===== src/rtl/issue_queue.sv =====
// issue_queue: in-order instruction FIFO that decodes its head, resolves source operands
// and dispatches one instruction per cycle to the RS or LSB plus the ROB.
module issue_queue #(
    parameter int DEPTH = 16,
    parameter int ROB_W = 4,
    parameter int XLEN  = 32
) (
    input  logic                    clk_in,
    input  logic                    rst_n_in,
    input  logic                    rdy_in,
    input  logic                    in_flush,
    input  logic                    in_fetch_valid,
    input  logic [31:0]             in_fetch_inst,
    input  logic [XLEN-1:0]         in_fetch_pc,
    output logic                    out_fetch_ready,
    output logic [$clog2(DEPTH):0]  out_count,
    input  logic                    in_rs_full,
    input  logic                    in_lsb_full,
    input  logic                    in_rob_full,
    output logic [4:0]              out_rs1_idx,
    output logic [4:0]              out_rs2_idx,
    input  logic                    in_reg_rs1_busy,
    input  logic [XLEN-1:0]         in_reg_rs1_data,
    input  logic [ROB_W-1:0]        in_reg_rs1_tag,
    input  logic                    in_reg_rs2_busy,
    input  logic [XLEN-1:0]         in_reg_rs2_data,
    input  logic [ROB_W-1:0]        in_reg_rs2_tag,
    output logic [ROB_W-1:0]        out_rob_rs1_tag,
    output logic [ROB_W-1:0]        out_rob_rs2_tag,
    input  logic                    in_rob_rs1_ready,
    input  logic [XLEN-1:0]         in_rob_rs1_value,
    input  logic                    in_rob_rs2_ready,
    input  logic [XLEN-1:0]         in_rob_rs2_value,
    output logic                    out_rs_valid,
    output logic                    out_lsb_valid,
    output logic                    out_rob_valid,
    output logic                    out_reg_write,
    output logic                    out_illegal,
    output logic [XLEN-1:0]         out_pc,
    output logic [XLEN-1:0]         out_imm,
    output logic [XLEN-1:0]         out_Vj,
    output logic [XLEN-1:0]         out_Vk,
    output logic [ROB_W-1:0]        out_Qj,
    output logic [ROB_W-1:0]        out_Qk,
    output logic [ROB_W-1:0]        out_tag,
    output logic [6:0]              out_op,
    output logic [9:0]              out_funct,
    output logic [4:0]              out_rd
);
    localparam int AW = $clog2(DEPTH);
    localparam logic [AW:0] CAP = (AW+1)'(DEPTH);
    localparam logic [6:0] OP_LUI    = 7'b0110111;
    localparam logic [6:0] OP_AUIPC  = 7'b0010111;
    localparam logic [6:0] OP_JAL    = 7'b1101111;
    localparam logic [6:0] OP_JALR   = 7'b1100111;
    localparam logic [6:0] OP_BRANCH = 7'b1100011;
    localparam logic [6:0] OP_LOAD   = 7'b0000011;
    localparam logic [6:0] OP_STORE  = 7'b0100011;
    localparam logic [6:0] OP_OPIMM  = 7'b0010011;
    localparam logic [6:0] OP_OP     = 7'b0110011;

    typedef struct packed {
        logic [XLEN-1:0]  pc, imm, vj, vk;
        logic [ROB_W-1:0] qj, qk, tag;
        logic [6:0]       op;
        logic [9:0]       funct;
        logic [4:0]       rd;
        logic             reg_write, illegal;
    } disp_t;

    logic [31:0]      inst_q [DEPTH];
    logic [XLEN-1:0]  pc_q [DEPTH];
    logic [AW-1:0]    head_q, head_d, tail_q, tail_d;
    logic [AW:0]      count_q, count_d;
    logic [ROB_W-1:0] tag_q, tag_d;
    logic             rs_v_q, rs_v_d, lsb_v_q, lsb_v_d, rob_v_q, rob_v_d;
    disp_t            disp_q, disp_d;

    logic [31:0]      inst, imm32;
    logic [6:0]       opcode;
    logic             is_lui, is_auipc, is_jal, is_jalr, is_branch, is_load, is_store, is_opimm, is_op;
    logic             illegal, is_mem, use_j, use_k, shift, byp, reg_write, push, fire;
    logic [ROB_W-1:0] qj, qk;
    logic [XLEN-1:0]  vj, vk;

    assign inst      = inst_q[head_q];
    assign opcode    = inst[6:0];
    assign is_lui    = opcode == OP_LUI;
    assign is_auipc  = opcode == OP_AUIPC;
    assign is_jal    = opcode == OP_JAL;
    assign is_jalr   = opcode == OP_JALR;
    assign is_branch = opcode == OP_BRANCH;
    assign is_load   = opcode == OP_LOAD;
    assign is_store  = opcode == OP_STORE;
    assign is_opimm  = opcode == OP_OPIMM;
    assign is_op     = opcode == OP_OP;
    assign illegal   = !(is_lui | is_auipc | is_jal | is_jalr | is_branch | is_load | is_store | is_opimm | is_op);
    assign is_mem    = is_load | is_store;
    assign use_j     = !(is_lui | is_auipc | is_jal);
    assign use_k     = is_op | is_store | is_branch;
    // SLLI/SRLI/SRAI carry funct7 in the upper bits, so only the shamt is an immediate
    assign shift     = is_opimm && inst[13:12] == 2'b01;

    assign imm32 = (is_lui | is_auipc)            ? {inst[31:12], 12'b0}
                 : is_jal                         ? {{12{inst[31]}}, inst[19:12], inst[20], inst[30:21], 1'b0}
                 : is_branch                      ? {{20{inst[31]}}, inst[7], inst[30:25], inst[11:8], 1'b0}
                 : is_store                       ? {{20{inst[31]}}, inst[31:25], inst[11:7]}
                 : shift                          ? {27'b0, inst[24:20]}
                 : (is_jalr | is_load | is_opimm) ? {{20{inst[31]}}, inst[31:20]}
                 : 32'b0;

    assign out_rs1_idx     = inst[19:15];
    assign out_rs2_idx     = inst[24:20];
    assign out_rob_rs1_tag = in_reg_rs1_tag;
    assign out_rob_rs2_tag = in_reg_rs2_tag;

    // The previous dispatch has not reached the register file yet: forward its tag.
    assign byp = rob_v_q && disp_q.reg_write;

    assign {qj, vj} = (!use_j || out_rs1_idx == 5'd0)     ? {(ROB_W+XLEN){1'b0}}
                    : (byp && disp_q.rd == out_rs1_idx)   ? {disp_q.tag, {XLEN{1'b0}}}
                    : !in_reg_rs1_busy                    ? {{ROB_W{1'b0}}, in_reg_rs1_data}
                    : in_rob_rs1_ready                    ? {{ROB_W{1'b0}}, in_rob_rs1_value}
                    : {in_reg_rs1_tag, {XLEN{1'b0}}};
    assign {qk, vk} = (!use_k || out_rs2_idx == 5'd0)     ? {(ROB_W+XLEN){1'b0}}
                    : (byp && disp_q.rd == out_rs2_idx)   ? {disp_q.tag, {XLEN{1'b0}}}
                    : !in_reg_rs2_busy                    ? {{ROB_W{1'b0}}, in_reg_rs2_data}
                    : in_rob_rs2_ready                    ? {{ROB_W{1'b0}}, in_rob_rs2_value}
                    : {in_reg_rs2_tag, {XLEN{1'b0}}};

    assign reg_write       = !(is_store | is_branch | illegal) && inst[11:7] != 5'd0;
    assign out_fetch_ready = count_q < CAP && !in_flush;
    assign push            = in_fetch_valid && out_fetch_ready && rdy_in;
    assign fire            = rdy_in && !in_flush && count_q != '0 && !in_rob_full
                             && !(is_mem ? in_lsb_full : (!illegal && in_rs_full));

    always_comb begin
        head_d  = head_q;
        tail_d  = tail_q;
        count_d = count_q;
        tag_d   = tag_q;
        rs_v_d  = rs_v_q;
        lsb_v_d = lsb_v_q;
        rob_v_d = rob_v_q;
        disp_d  = disp_q;
        if (rdy_in && in_flush) begin
            head_d  = '0;
            tail_d  = '0;
            count_d = '0;
            tag_d   = ROB_W'(1);
            rs_v_d  = 1'b0;
            lsb_v_d = 1'b0;
            rob_v_d = 1'b0;
        end else if (rdy_in) begin
            head_d  = fire ? head_q + AW'(1) : head_q;
            tail_d  = push ? tail_q + AW'(1) : tail_q;
            count_d = count_q + (AW+1)'(push) - (AW+1)'(fire);
            tag_d   = !fire ? tag_q : (&tag_q ? ROB_W'(1) : tag_q + ROB_W'(1));
            rs_v_d  = fire && !is_mem && !illegal;
            lsb_v_d = fire && is_mem;
            rob_v_d = fire;
            disp_d  = fire ? {pc_q[head_q], XLEN'($signed(imm32)), vj, vk, qj, qk, tag_q, opcode,
                              inst[31:25], inst[14:12], inst[11:7], reg_write, illegal} : disp_q;
        end
    end

    always_ff @(posedge clk_in or negedge rst_n_in) begin
        if (!rst_n_in) begin
            head_q  <= '0;
            tail_q  <= '0;
            count_q <= '0;
            tag_q   <= ROB_W'(1);
            rs_v_q  <= 1'b0;
            lsb_v_q <= 1'b0;
            rob_v_q <= 1'b0;
            disp_q  <= '0;
        end else begin
            head_q  <= head_d;
            tail_q  <= tail_d;
            count_q <= count_d;
            tag_q   <= tag_d;
            rs_v_q  <= rs_v_d;
            lsb_v_q <= lsb_v_d;
            rob_v_q <= rob_v_d;
            disp_q  <= disp_d;
        end
    end

    always_ff @(posedge clk_in) begin
        if (push) begin
            inst_q[tail_q] <= in_fetch_inst;
            pc_q[tail_q]   <= in_fetch_pc;
        end
    end

    assign out_count     = count_q;
    assign out_rs_valid  = rs_v_q;
    assign out_lsb_valid = lsb_v_q;
    assign out_rob_valid = rob_v_q;
    assign out_pc        = disp_q.pc;
    assign out_imm       = disp_q.imm;
    assign out_Vj        = disp_q.vj;
    assign out_Vk        = disp_q.vk;
    assign out_Qj        = disp_q.qj;
    assign out_Qk        = disp_q.qk;
    assign out_tag       = disp_q.tag;
    assign out_op        = disp_q.op;
    assign out_funct     = disp_q.funct;
    assign out_rd        = disp_q.rd;
    assign out_reg_write = disp_q.reg_write;
    assign out_illegal   = disp_q.illegal;
endmodule

===== config.mk =====
export PLATFORM = asap7
export DESIGN_NAME = issue_queue
export DESIGN_NICKNAME = d
export VERILOG_FILES = /design/src/rtl/issue_queue.sv
export SDC_FILE = /design/constraint.sdc
export NUM_CORES = 1
export LEC_CHECK = 0
export BUFFER_PORTS_ARGS = -buffer_cell BUFx2_ASAP7_75t_R
export CAP_MARGIN = 20
export CORE_UTILIZATION = 60
export CORNER = WC
export DETAILED_ROUTE_END_ITERATION = 10
export GPL_TIMING_DRIVEN = 0
export PLACE_DENSITY_LB_ADDON = 0.15
export SYNTH_ARGS = -nofsm -noshare
export SYNTH_HDL_FRONTEND = slang
export SYNTH_SLANG_ARGS = --single-unit

===== constraint.sdc =====
# times in ps, capacitances in fF
create_clock -name clk_in -period 1019 [get_ports clk_in]
set_input_delay 152.85 -clock clk_in [delete_from_list [all_inputs] [get_ports clk_in]]
set_output_delay 152.85 -clock clk_in [all_outputs]
set_load 5 [all_outputs]

Yosys cells after proc, flatten, opt, wreduce, memory -nomap -nowiden
Memories as Yosys holds them, arrays and structs flattened. A register that Yosys moved wholly into a read port is not among the register bits.
Index checks and enable logic that the tools add are counted.
- memory bits (writable): 1024
- input port bits: 212
- memories: 2
- register bits after elaboration: 152
- output and inout port bits: 191
- memory list (name ; words ; width ; rd ports ; clocked after Yosys merged registers in ; write ports ; RTL line ; source):
    inst_q ; 16 ; 32 ; 1 ; 0 ; 1 ; 71 ; logic [31:0] inst_q [DEPTH];
    pc_q ; 16 ; 32 ; 1 ; 1 ; 1 ; 72 ; logic [XLEN-1:0] pc_q [DEPTH];
- multiplexer cells: 35
- bitwise operators: 16
- magnitude comparators: 1
- $add $sub $neg: 5
- reductions and logical operators: 38
- equal/unequal tests: 12
- operators by type and width (operator ; count):
    $mux W36 ; 8
    $mux W32 ; 6
    $mux W4 ; 10
    $eq A7 B6 Y1 const B ; 3
    $eq A7 B7 Y1 const B ; 3
    $logic_and A1 B1 Y1 ; 17
    $or A1 B1 Y1 ; 15
    $eq A7 B5 Y1 const B ; 2
    $add A4 B1 Y4 const B ; 3
    $eq A5 B5 Y1 ; 2
    $logic_not A5 Y1 ; 2
    $mux W5 ; 2
    $reduce_bool A5 Y1 ; 2
    $mux W1 ; 9
    $logic_not A1 Y1 ; 8
    $eq A7 B2 Y1 const B ; 1
    $reduce_bool A2 Y1 ; 3
    $add A5 B1 Y5 ; 1
    $lt A5 B5 Y1 const B ; 1
    $sub A5 B1 Y5 ; 1
    $reduce_and A2 Y1 ; 2
    $reduce_and A4 Y1 ; 1
    $reduce_and A3 Y1 ; 1
    $eq A2 B1 Y1 const B ; 1
    other kinds (2) ; 3

Depth between registers and ports, before layout
Gate-level depths: netlist (run 1).
An unclocked memory read counts as a cell.
- depth in word-level cells: 18
- mapped depth: 20
- mapped depth without buffers: 15

Least setup slack after synthesis (run 1)
No wires, ideal clock.
- path type: flip-flop to flip-flop
- start: reg head_q[2]
- end: reg count_q[4], in the netlist out_count[4]
- arrival: 853.3 ps
- cell stages (with the launch flop): 19
- path buffers: 4
- path slack: 130.5 ps
- period minus slack after synthesis: 888.5 ps
- path through: DFFASRHQNx1 INVx1 BUFx2 OA211x2 OA33x2 AND2x2 AOI21x1 NOR2x1 OR4x1 OA21x2 BUFx4f BUFx4f BUFx3 AND2x2 FAx1 AND3x1 OA21x2 OA21x2 AO21x1
- cells in the longest elaborated chain, start to end: 17
- elaborated cells between the ends (all ways): 26
- those cells by class: add/sub (1); eq/ne (9); mux (3); bitwise (9); reduce/logical (3); memory (1)
- RTL lines (element ; RTL line ; source):
    start: declaration ; 73 ; logic [AW-1:0] head_q, head_d, tail_q, tail_d;
    start signal: assignment ; 169 ; head_q <= '0;
    start signal: assignment ; 178 ; head_q <= head_d;
    $mem_v2 Z16 W32 (*) ; n/a ;
    $eq A7 B6 Y1 or $eq A7 B5 Y1 (tied branches) ; 88, 89 ;
    $or A1 B1 Y1 (8 in series) ; 97 ; assign illegal = !(is_lui | is_auipc | is_jal | is_jalr | is_branch | is_load | is_store | is_opimm | is_op);
    $logic_and A1 B1 Y1 ; 135 ; && !(is_mem ? in_lsb_full : (!illegal && in_rs_full));
    $mux W1 (*) ; 135 ;
    $logic_not A1 Y1 (*) ; 135 ;
    $logic_and A1 B1 Y1 (*) ; 135 ;
    $sub A5 B1 Y5 (*) ; 157 ; count_d = count_q + (AW+1)'(push) - (AW+1)'(fire);
    $mux W5 (*) ; 154 ; end else if (rdy_in) begin
    $mux W5 (*) ; 146 ; if (rdy_in && in_flush) begin
    end signal: assignment ; 180 ; count_q <= count_d;
    end: declaration ; 74 ; logic [AW:0] count_q, count_d;
Mark *: on every way between the ends. The rest lies on a longest branch, timed or not. The select of a mux whose other input is x is not followed.
A chain may end at the register's enable or synchronous reset.

Worst setup path after layout (run 1)
- start: reg head_q[0]
- end: reg count_q[4], in the netlist out_count[4]
The elaborated chain is that of the path after synthesis.

==> metrics.txt, run 1 <==
Layout Nets 7278; Port Buf Inserts 400; DR DRC count 0; post-synth top area share 0.366; Core Area 0.00135 mm²; die height 38.9 µm; synth cell count leaders 1121 x AO21x1, 1035 x NOR2x1, 1024 x DFFHQNx1; Tcrit/Tclk final 0.998; DRT Pass-1 Iters 5; worst-path maximum fanout 10; DIE AREA 0.00151 mm²; Min Clock Period, post-route 1017 ps; Final setup violation count 0; vias in the first global route 53100; FF-to-FF path depth 20; M3 WL 11500 µm; grt ovf 0; Clock Skew 18.7 ps; unrepaired setup endpoints after global routing false; final number of hold-violating endpoints 0; vias 63400; Critical Path End Type flip-flop; Slew Limit Fails 0; worst reg2reg endpoint out_count[4]; Worst Path Buf+Inv 7; Comb power frac 0.378; H-tree levels 3; Yosys reg bits 1208; Post-Syn Instances 6405; top cells by area, synth DFFHQNx1 37%, AO21x1 12%, NOR2x1 11%; worst hold path type in2async; Peak supply drop 1940 µV; io pins 403; clk slew on worst S/H paths 25 ps; Ys Warns 1; Mean Syn Cell Area 0.128 µm²; fmax 984 MHz; Critical Path Max Stage Delay 93 ps; DR WL M4 4840 µm; Worst Setup Path Type reg2reg; P&R area growth vs syn 9.52%; CTS max path bufs 3; Die X 38.9 µm; CTS root buffer BUFx8; total chip power 3.71 mW; Core Rows 136; CP max-delay cell DFFASRHQNx1; diodes inserted 0; CTS Buf Count 68; DR iter-0 viols 1682; post-DR vias/cell 8.50; status finished clean; slew margin rel. 0.400; fin cells 7458; Leak Pwr 10800 nW; largest net degree at the start of global routing 62; clk sinks 1208; Worst Setup Start Kind flip-flop; Worst-Margin Slew 192 ps; Internal 2.44 mW; Main synth FF type DFFHQNx1; CTS tree done; Top Metal Used M7; Worst R2R Setup Slack 2 ps; Detailed Route WL 25100 µm; Top delay family on crit path buffers and inverters; DR WL/cell 3.36 µm; Critical Path RT 1136 ps; Async SR Flop Fraction 0.152; clock power share 0.225; design area 894 µm²; post-DP HPWL 18200 µm; Netlist cell types 41; fraction of layout cells with a size suffix above 1 0.262; Placer Congestion 0.649; Worst-Skew Late Latency 155 ps; reg2reg start head_q[0]; Syn Std Cell Area 817 µm²; placed inst area 865 µm²; crit-path cells BUFx6f > BUFx12f > BUFx6f > BUFx2 > NAND2x1 > AO33x2 > OAI21x1 > AOI21x1 > NOR2x1 > OR4x1 > OA21x2 > BUFx4f > BUFx4f > BUFx3 > AND2x2 > FAx1 > AND3x1 > OA21x2 > OA21x2 > AO21x1; Antenna Nets Post-Route 0; global-route wire length before repair 34700 µm; largest area contributor in the netlist DFFHQNx1; Max-cap violations 0; Data arrival, critical path 1134 ps; Pwr Density 4150 mW/mm²; GRT Total Usage 0.190; Hold WS 26.9 ps; placed insts 7332; part of the power in registers 0.396; count leader, synth AO21x1; Switch Pwr 1.26 mW; final core utilization 0.661; most used cell, CP OA21x2; Sw Ratio 0.341; Initial Utilization 0.604; wl on M2 7930 µm; sequential area share after synthesis 0.451
==> how the worst max path moves through the flow <==
stage	from	to	slack, ps	cells past startpoint
floorplan	head_q[2]	out_count[4]	131	18
global placement	head_q[2]	out_count[4]	2	18
detailed placement	head_q[2]	out_count[4]	-3	18
CTS	head_q[2]	out_count[4]	7	18
global route	head_q[0]	out_count[4]	0.6	20
finish	head_q[0]	out_count[4]	2	20
==> cell type report <==
cell class / count / area (µm²)
timing repair buffer: 407 / 30.9
inverter: 628 / 27.5
sequential: 1208 / 368
tap: 341 / 9.94
tie: 184 / 8.05
fill: 7258 / 458
buffer: 581 / 44.4
multi-input combinational: 3987 / 377
clock inverter: 15 / 1.24
clock buffer: 107 / 27.6
==> layer usage <==
| layer | vias to the layer above | track usage |
|---|---|---|
| M4 | 646 | 0.0909 |
| M2 | 34300 | 0.434 |
| M1 | 22200 | - |
| M7 | - | 0 |
| M6 | 4 | 0.000606 |
| M5 | 40 | 0.0387 |
| M3 | 6187 | 0.373 |
==> sequential cells by signal, indices dropped and copies added (netlist names) <==
name,flops
inst_q,512
pc_q,512
out_Vj,32
out_Vk,32
out_imm,32
out_pc,32
out_funct,10
out_op,7
out_count,5
out_rd,5
head_q,4
out_Qj,4
out_Qk,4
out_tag,4
tag_q,4
tail_q,4
out_illegal,1
out_lsb_valid,1
out_reg_write,1
out_rob_valid,1
out_rs_valid,1
==> power groups by stage <==
stage	Clock (mW)	Combinational [mW]	Sequential, mW
after detailed placement	0	1.37	1.50
after floorplan	0	1.06	1.49
after CTS	0.828	1.38	1.47
after global routing	0.860	1.43	1.48
final	0.837	1.40	1.47
after global placement	0	1.36	1.50
==> logic make-up (layout without fill, tap and decap cells) <==
group	count (synthesis)	in the layout	synth area share
adder cells (fa/ha/maj)	1	1	0.000250
AO/OA/AOI/OAI	1903	1903	0.235
XOR/XNOR	16	16	0.00321
flip-flops	1208	1208	0.451
AND/OR/NAND/NOR	2067	2067	0.222
buffers and inverters	1209	1738	0.0880
other	1	184	0.0000536
==> worst register-to-register path, delay by kind of cell (launching register included) <==
family          cells  stage delay, ps
buf+inv             7             341
compound gates      7             265
simple gates        5             233
flops               1              93
fa+ha+maj           1              53
==> placed cells by master, fill, tap and decap left out, types with 35 or more instances in the layout <==
cell type / netlist / routed
OR3x1: 227 / 227
BUFx2: 524 / 937
TIEHIx1: 1 / 184
NOR2x1: 1035 / 1034
OA21x2: 105 / 105
DFFASRHQNx1: 184 / 184
AO21x1: 1121 / 1121
OA211x2: 443 / 443
OR2x2: 35 / 35
NAND2x1: 537 / 537
AND2x2: 71 / 70
BUFx16f: 0 / 62
AO22x1: 75 / 75
INVx1: 626 / 625
DFFHQNx1: 1024 / 1024
BUFx3: 36 / 38
AO22x2: 60 / 60
AND3x1: 134 / 134
OAI21x1: 36 / 36
==> what timing repair did <==
action                                  CTS  global route
endpoints found under the setup margin    1             2
hold endpoints to repair                 10             0
resized for setup                         1             2
hold buffers                              1             0
setup buffers                             0             3
pin swaps                                 0             1
==> stage by stage <==
stage,TNS [ps],worst slack [ps]
3_5_place_dp,-3.02,-3.02
5_1_grt,0,0.570
2_1_floorplan,0,131
6_report,0,2.41
3_3_place_gp,0,2.41
4_1_cts,0,6.78
Power figures use the tool's default switching activity.
==> inputs of run 2 (changes only) <==
CORE_ASPECT_RATIO = 2   (was not set)
CTS_CLUSTER_DIAMETER = 25   (was not set)
clock period = 1012 ps   (was 1019 ps; I/O delays follow)
==> run 2 against run 1 <==
Net effect: core utilization is 0.52 points higher; register-to-register slack better by 30 ps; sequential cell count unchanged; sequential share of layout area fell by 0.23 points; clock skew shrank 2.1 ps; sequential power hardly changed; combinational power hardly changed; total power up 2.0%; die area is 0.59% higher; worst setup slack better by 30 ps; global-route usage is 1.4 points higher; first-iteration DRC count shrank 7.6%.
==> metrics.txt, run 2 (synthesis results as in run 1) <==
global-route wire length before repair 36900 µm; Critical Path RT 1113 ps; multi-input logic area 377 µm²; most frequent cells in the layout 1121 x AO21x1, 1034 x NOR2x1, 1024 x DFFHQNx1; Worst Setup Path Type reg2reg; DR WL M4 2830 µm; DRT Pass-1 Iters 5; Leak Pwr 10900 nW; wl on M2 6920 µm; Tcrit/Tclk final 0.968; fraction of layout cells with a size suffix above 1 0.259; status finished clean; Pwr Density 4210 mW/mm²; GRT Total Usage 0.204; post-DP HPWL 20500 µm; commonest non-fill, non-tap cell in the layout AO21x1; Antenna Nets Post-Route 0; DR DRC count 0; M3 WL 14200 µm; design area 899 µm²; Clock Skew 16.6 ps; Core Area 0.00135 mm²; DIE AREA 0.00152 mm²; largest registers inst_q (512), pc_q (512); Die X 28.1 µm; final number of hold-violating endpoints 0; Worst-Skew Late Latency 137 ps; worst hold path type in2async; number of fill cells 7517; Setup TNS Final 0 ps; Slew Limit Fails 0; DR WL/cell 3.55 µm; Setup WS pre-CTS -30.1 ps; Min Clock Period, post-route 980 ps; CTS Buf Count 56; Detailed Route WL 26900 µm; Core Rows 192; Layout Nets 7263; slew margin rel. 0.329; io pins 403; unrepaired setup endpoints after global routing false; total chip power 3.79 mW; H-tree levels 2; CP max-delay cell BUFx2; CTS tree done; CTS max path bufs 3; most used cell, CP OA21x2; crit-path cells BUFx2 > INVx1 > BUFx2 > OAI21x1 > AOI21x1 > NOR2x1 > OR4x1 > OA21x2 > BUFx4f > BUFx4f > AND2x2 > FAx1 > AND3x1 > OA21x2 > OA21x2 > AO21x1; DR iter-0 viols 1554; Top delay family on crit path buffers and inverters; clk sinks 1208; P&R area growth vs syn 10.1%; Critical Path End Type flip-flop; Critical Path Max Stage Delay 108 ps; post-DR vias/cell 8.31; grt ovf 0; Placer Congestion 0.674; Worst-Margin Slew 215 ps; Port Buf Inserts 400; vias 63000; Worst Path Buf+Inv 5; Peak supply drop 2960 µV; CTS root buffer BUFx16f; Seq. cell area 368 µm²; fin cells 7575; largest net degree at the start of global routing 70; worst-path maximum fanout 19; Setup WS post-layout 32.1 ps; placed inst area 869 µm²; Max-cap violations 0; Data arrival, critical path 1081 ps; Final setup violation count 0; die height 54.2 µm; Worst Setup Start Kind flip-flop; Initial Utilization 0.605; placed insts 7471; fmax 1020 MHz; diodes inserted 0; vias in the first global route 56100; clk slew on worst S/H paths 25 ps
==> run 2: cell count changes in the layout (fill, tap and decap cells not counted), sizes merged <==
| cell | delta |
|---|---|
| INV | -2 |
| BUF | -21 |
==> run 2: repair_timing <==
item	4_1_cts	5_1_grt
pin swaps	0	1
resized for setup	1	4
setup buffers	3	2
endpoints found under the setup margin	2	2
hold buffers	0	0
==> run 2: worst reg2reg max path, delay by kind of cell (launching register included) <==
| kind | cells | stage delay, ps |
|---|---|---|
| buf+inv | 5 | 367 |
| fa+ha+maj | 1 | 52 |
| compound gates | 6 | 238 |
| simple gates | 4 | 205 |
| flops | 1 | 87 |
==> run 2: routing by layer <==
layer / GRT usage / vias up / share of wire
M7: 0.0132 / - / 0.0080
M6: 0.000285 / 27 / 0.00085
M5: 0.127 / 47 / 0.10
M4: 0.0361 / 1121 / 0.11
M3: 0.464 / 5333 / 0.53
M2: 0.356 / 34300 / 0.26
M1: - / 22200 / -
==> run 2: layout make-up <==
class / count / area share
plain buffers: 578 / 0.0491
clock buffers: 89 / 0.0326
clock inverters: 13 / 0.00107
inverters: 628 / 0.0306
multi-input cells: 3987 / 0.419
flip-flops and latches: 1208 / 0.410
well taps: 481 / 0.0156
tie cells: 184 / 0.00895
repair buffers: 407 / 0.0339
==> run 2: path summary, 6_finish.rpt <==
kind / startpoint / end / slack [ps] / cells past startpoint
max: head_q[3] / out_count[4] / 32 / 16
min: rst_n_in / out_Vk[2] / 23 / 1
max reg2reg: head_q[3] / out_count[4] / 32 / 16
min reg2reg: out_Qk[3] / out_Qk[3] / 84 / 1
max in group asynchronous: rst_n_in / tag_q[0] / 798 / 2
min in group clk_in: in_fetch_inst[9] / inst_q[10][9] / 59 / 2
==> run 2: power breakdown <==
group | internal [mW] | switching [mW] | total, mW | leakage (nW)
registers | 1.37 | 0.111 | 1.48 | 3780
clock network | 0.508 | 0.381 | 0.890 | 659
logic | 0.634 | 0.773 | 1.41 | 6410
total | 2.51 | 1.26 | 3.79 | 10900
==> run 2: metrics by stage <==
| stage | util | hold WS (ps) |
|---|---|---|
| 4_1_cts | 0.667 | 18.9 |
| 3_5_place_dp | 0.644 | 83.9 |
| 2_1_floorplan | - | 79.5 |
| 5_1_grt | 0.667 | 20.9 |
| 3_3_place_gp | 0.643 | 82.8 |
| 6_report | 0.667 | 23.3 |
==> inputs of run 3 (changes only) <==
BUFFER_PORTS_ARGS = not set   (was -buffer_cell BUFx2_ASAP7_75t_R)
DONT_BUFFER_PORTS = 1   (was not set)
GPL_TIMING_DRIVEN = 1   (was 0)
==> run 3 against run 2 <==
Net effect: final cell count fell by 11%; combinational power decreased by 18%; core utilization down 4.5 points; via count fell by 15%; non-clock buffer count fell by 867; count of clock-buffer cells in the layout fell by 6; global-route usage shrank 6.2 points; worst setup slack got worse by 29 ps; worst hold slack worse by 8.6 ps; final area decreased by 6.8%; clock power increased by 2%; routed wire length shrank 30%; largest power group unchanged; highest routed layer is now M5.
==> metrics.txt, run 3 (synthesis results as in run 1) <==
status finished clean; Detailed Route WL 18800 µm; diodes inserted 0; Placer Congestion 0.594; Antenna Nets Post-Route 0; die height 54.2 µm; Initial Utilization 0.605; Setup WS pre-CTS 42.4 ps; Leak Pwr 9710 nW; DR iter-0 viols 1114; DR WL/cell 2.80 µm; Critical Path End Type flip-flop; # Post-CTS Setup Buffers 0; number of fill cells 7159; Setup TNS Final 0 ps; Layout Nets 6396; commonest non-fill, non-tap cell in the layout AO21x1; Seq. cell area 368 µm²; CTS Buf Count 56; GRT Total Usage 0.143; Critical Path RT 1126 ps; largest registers inst_q (512), pc_q (512); vias 53500; multi-input logic area 376 µm²; Port Buf Inserts 0; clk slew on worst S/H paths 24 ps; io pins 403; CTS tree done; Pwr Density 4220 mW/mm²; most frequent cells in the layout 1121 x AO21x1, 1035 x NOR2x1, 1024 x DFFHQNx1; DIE AREA 0.00152 mm²; Setup WS post-layout 3.34 ps; Die X 28.1 µm; Core Area 0.00135 mm²; H-tree levels 2; post-DR vias/cell 7.97; DRT Pass-1 Iters 4; Slew Limit Fails 0; Top Metal Used M5; fraction of layout cells with a size suffix above 1 0.157; fmax 991 MHz; global-route wire length before repair 27500 µm; Peak supply drop 2570 µV; DR DRC count 0; P&R area growth vs syn 2.70%; Worst Setup Path Type reg2reg; CTS root buffer BUFx16f; vias in the first global route 47400; grt ovf 0; Final setup violation count 0; worst hold path type in2async; M3 WL 10100 µm; largest net degree at the start of global routing 184; post-DP HPWL 12100 µm; DR WL M4 1740 µm; clk sinks 1208; Clock Skew 17.6 ps; unrepaired setup endpoints after global routing false; Worst-Skew Late Latency 132 ps; slew margin rel. 0.0838; wl on M2 6240 µm; Worst-Margin Slew 293 ps; CTS max path bufs 3; worst-path maximum fanout 79; Tcrit/Tclk final 0.997; Data arrival, critical path 1123 ps; Max-cap violations 0; Core Rows 192; Worst Setup Start Kind flip-flop; final number of hold-violating endpoints 0; Min Clock Period, post-route 1009 ps
## run 3: cell types whose count changed in the layout (fill, tap and decap cells not counted), sizes merged
cell     delta
BUF       -873
INV         +7
CKINVDC     +1
## run 3: final cells by class
| cell class | instances | area share |
|---|---|---|
| clock buffers | 83 | 0.0356 |
| clock inverters | 21 | 0.00235 |
| inverters | 628 | 0.0330 |
| multi-input cells | 3987 | 0.449 |
| flip-flops and latches | 1208 | 0.439 |
| well taps | 481 | 0.0167 |
| tie cells | 184 | 0.00960 |
| repair buffers | 118 | 0.0147 |
## run 3: final timing paths
kind	slack [ps]	endpoint	start	depth (start not counted)
worst max register to register	3	out_Vj[2]	head_q[0]	11
worst max-delay path	3	out_Vj[2]	head_q[0]	11
worst min-delay path	15	tag_q[0]	rst_n_in	1
worst min register to register	84	out_Qk[1]	out_Qk[1]	1
max in group asynchronous	848	head_q[0]	rst_n_in	2
min in group clk_in	25	inst_q[9][31]	in_fetch_inst[31]	1
## run 3: where the power goes
part	switching (mW)	internal (mW)	total, mW	leakage (nW)
logic	0.621	0.523	1.15	5240
clock network	0.380	0.527	0.907	692
registers	0.110	1.37	1.48	3780
total	1.11	2.42	3.54	9710
## run 3: worst max-delay path: stages, from the launching register on
cell         delay, ps
DFFASRHQNx1        123
BUFx6f              58
BUFx5               75
OA211x2            121
OA21x2              40
AO21x1              33
AO21x1              92
XNOR2x2             71
AND4x1              46
AND4x1              77
NOR3x2              91
AO22x2              71
## run 3: routing by layer
metal | vias up | track usage
M1 | 20400 | -
M2 | 29600 | 0.302
M3 | 3067 | 0.328
M4 | 408 | 0.0243
M5 | 0 | 0.0348
M6 | 0 | 0
M7 | - | 0
## run 3: through the flow
step           cells  hold WS [ps]  instance area (µm²)  total power [mW]  utilization
2_1_floorplan   6588          79.5                  825              2.57            -
3_3_place_gp    6601          82.2                  806              2.65        0.597
3_5_place_dp    6601          84.3                  806              2.66        0.597
4_1_cts         6708          1.07                  838              3.54        0.621
5_1_grt         6710          5.97                  839              3.63        0.622
6_report        6710          14.7                  839              3.54        0.622
## run 3: what timing repair did
item                                    4_1_cts  5_1_grt
hold buffers                                  3        0
endpoints found under the setup margin        0        8
endpoints found under the hold margin       184        0
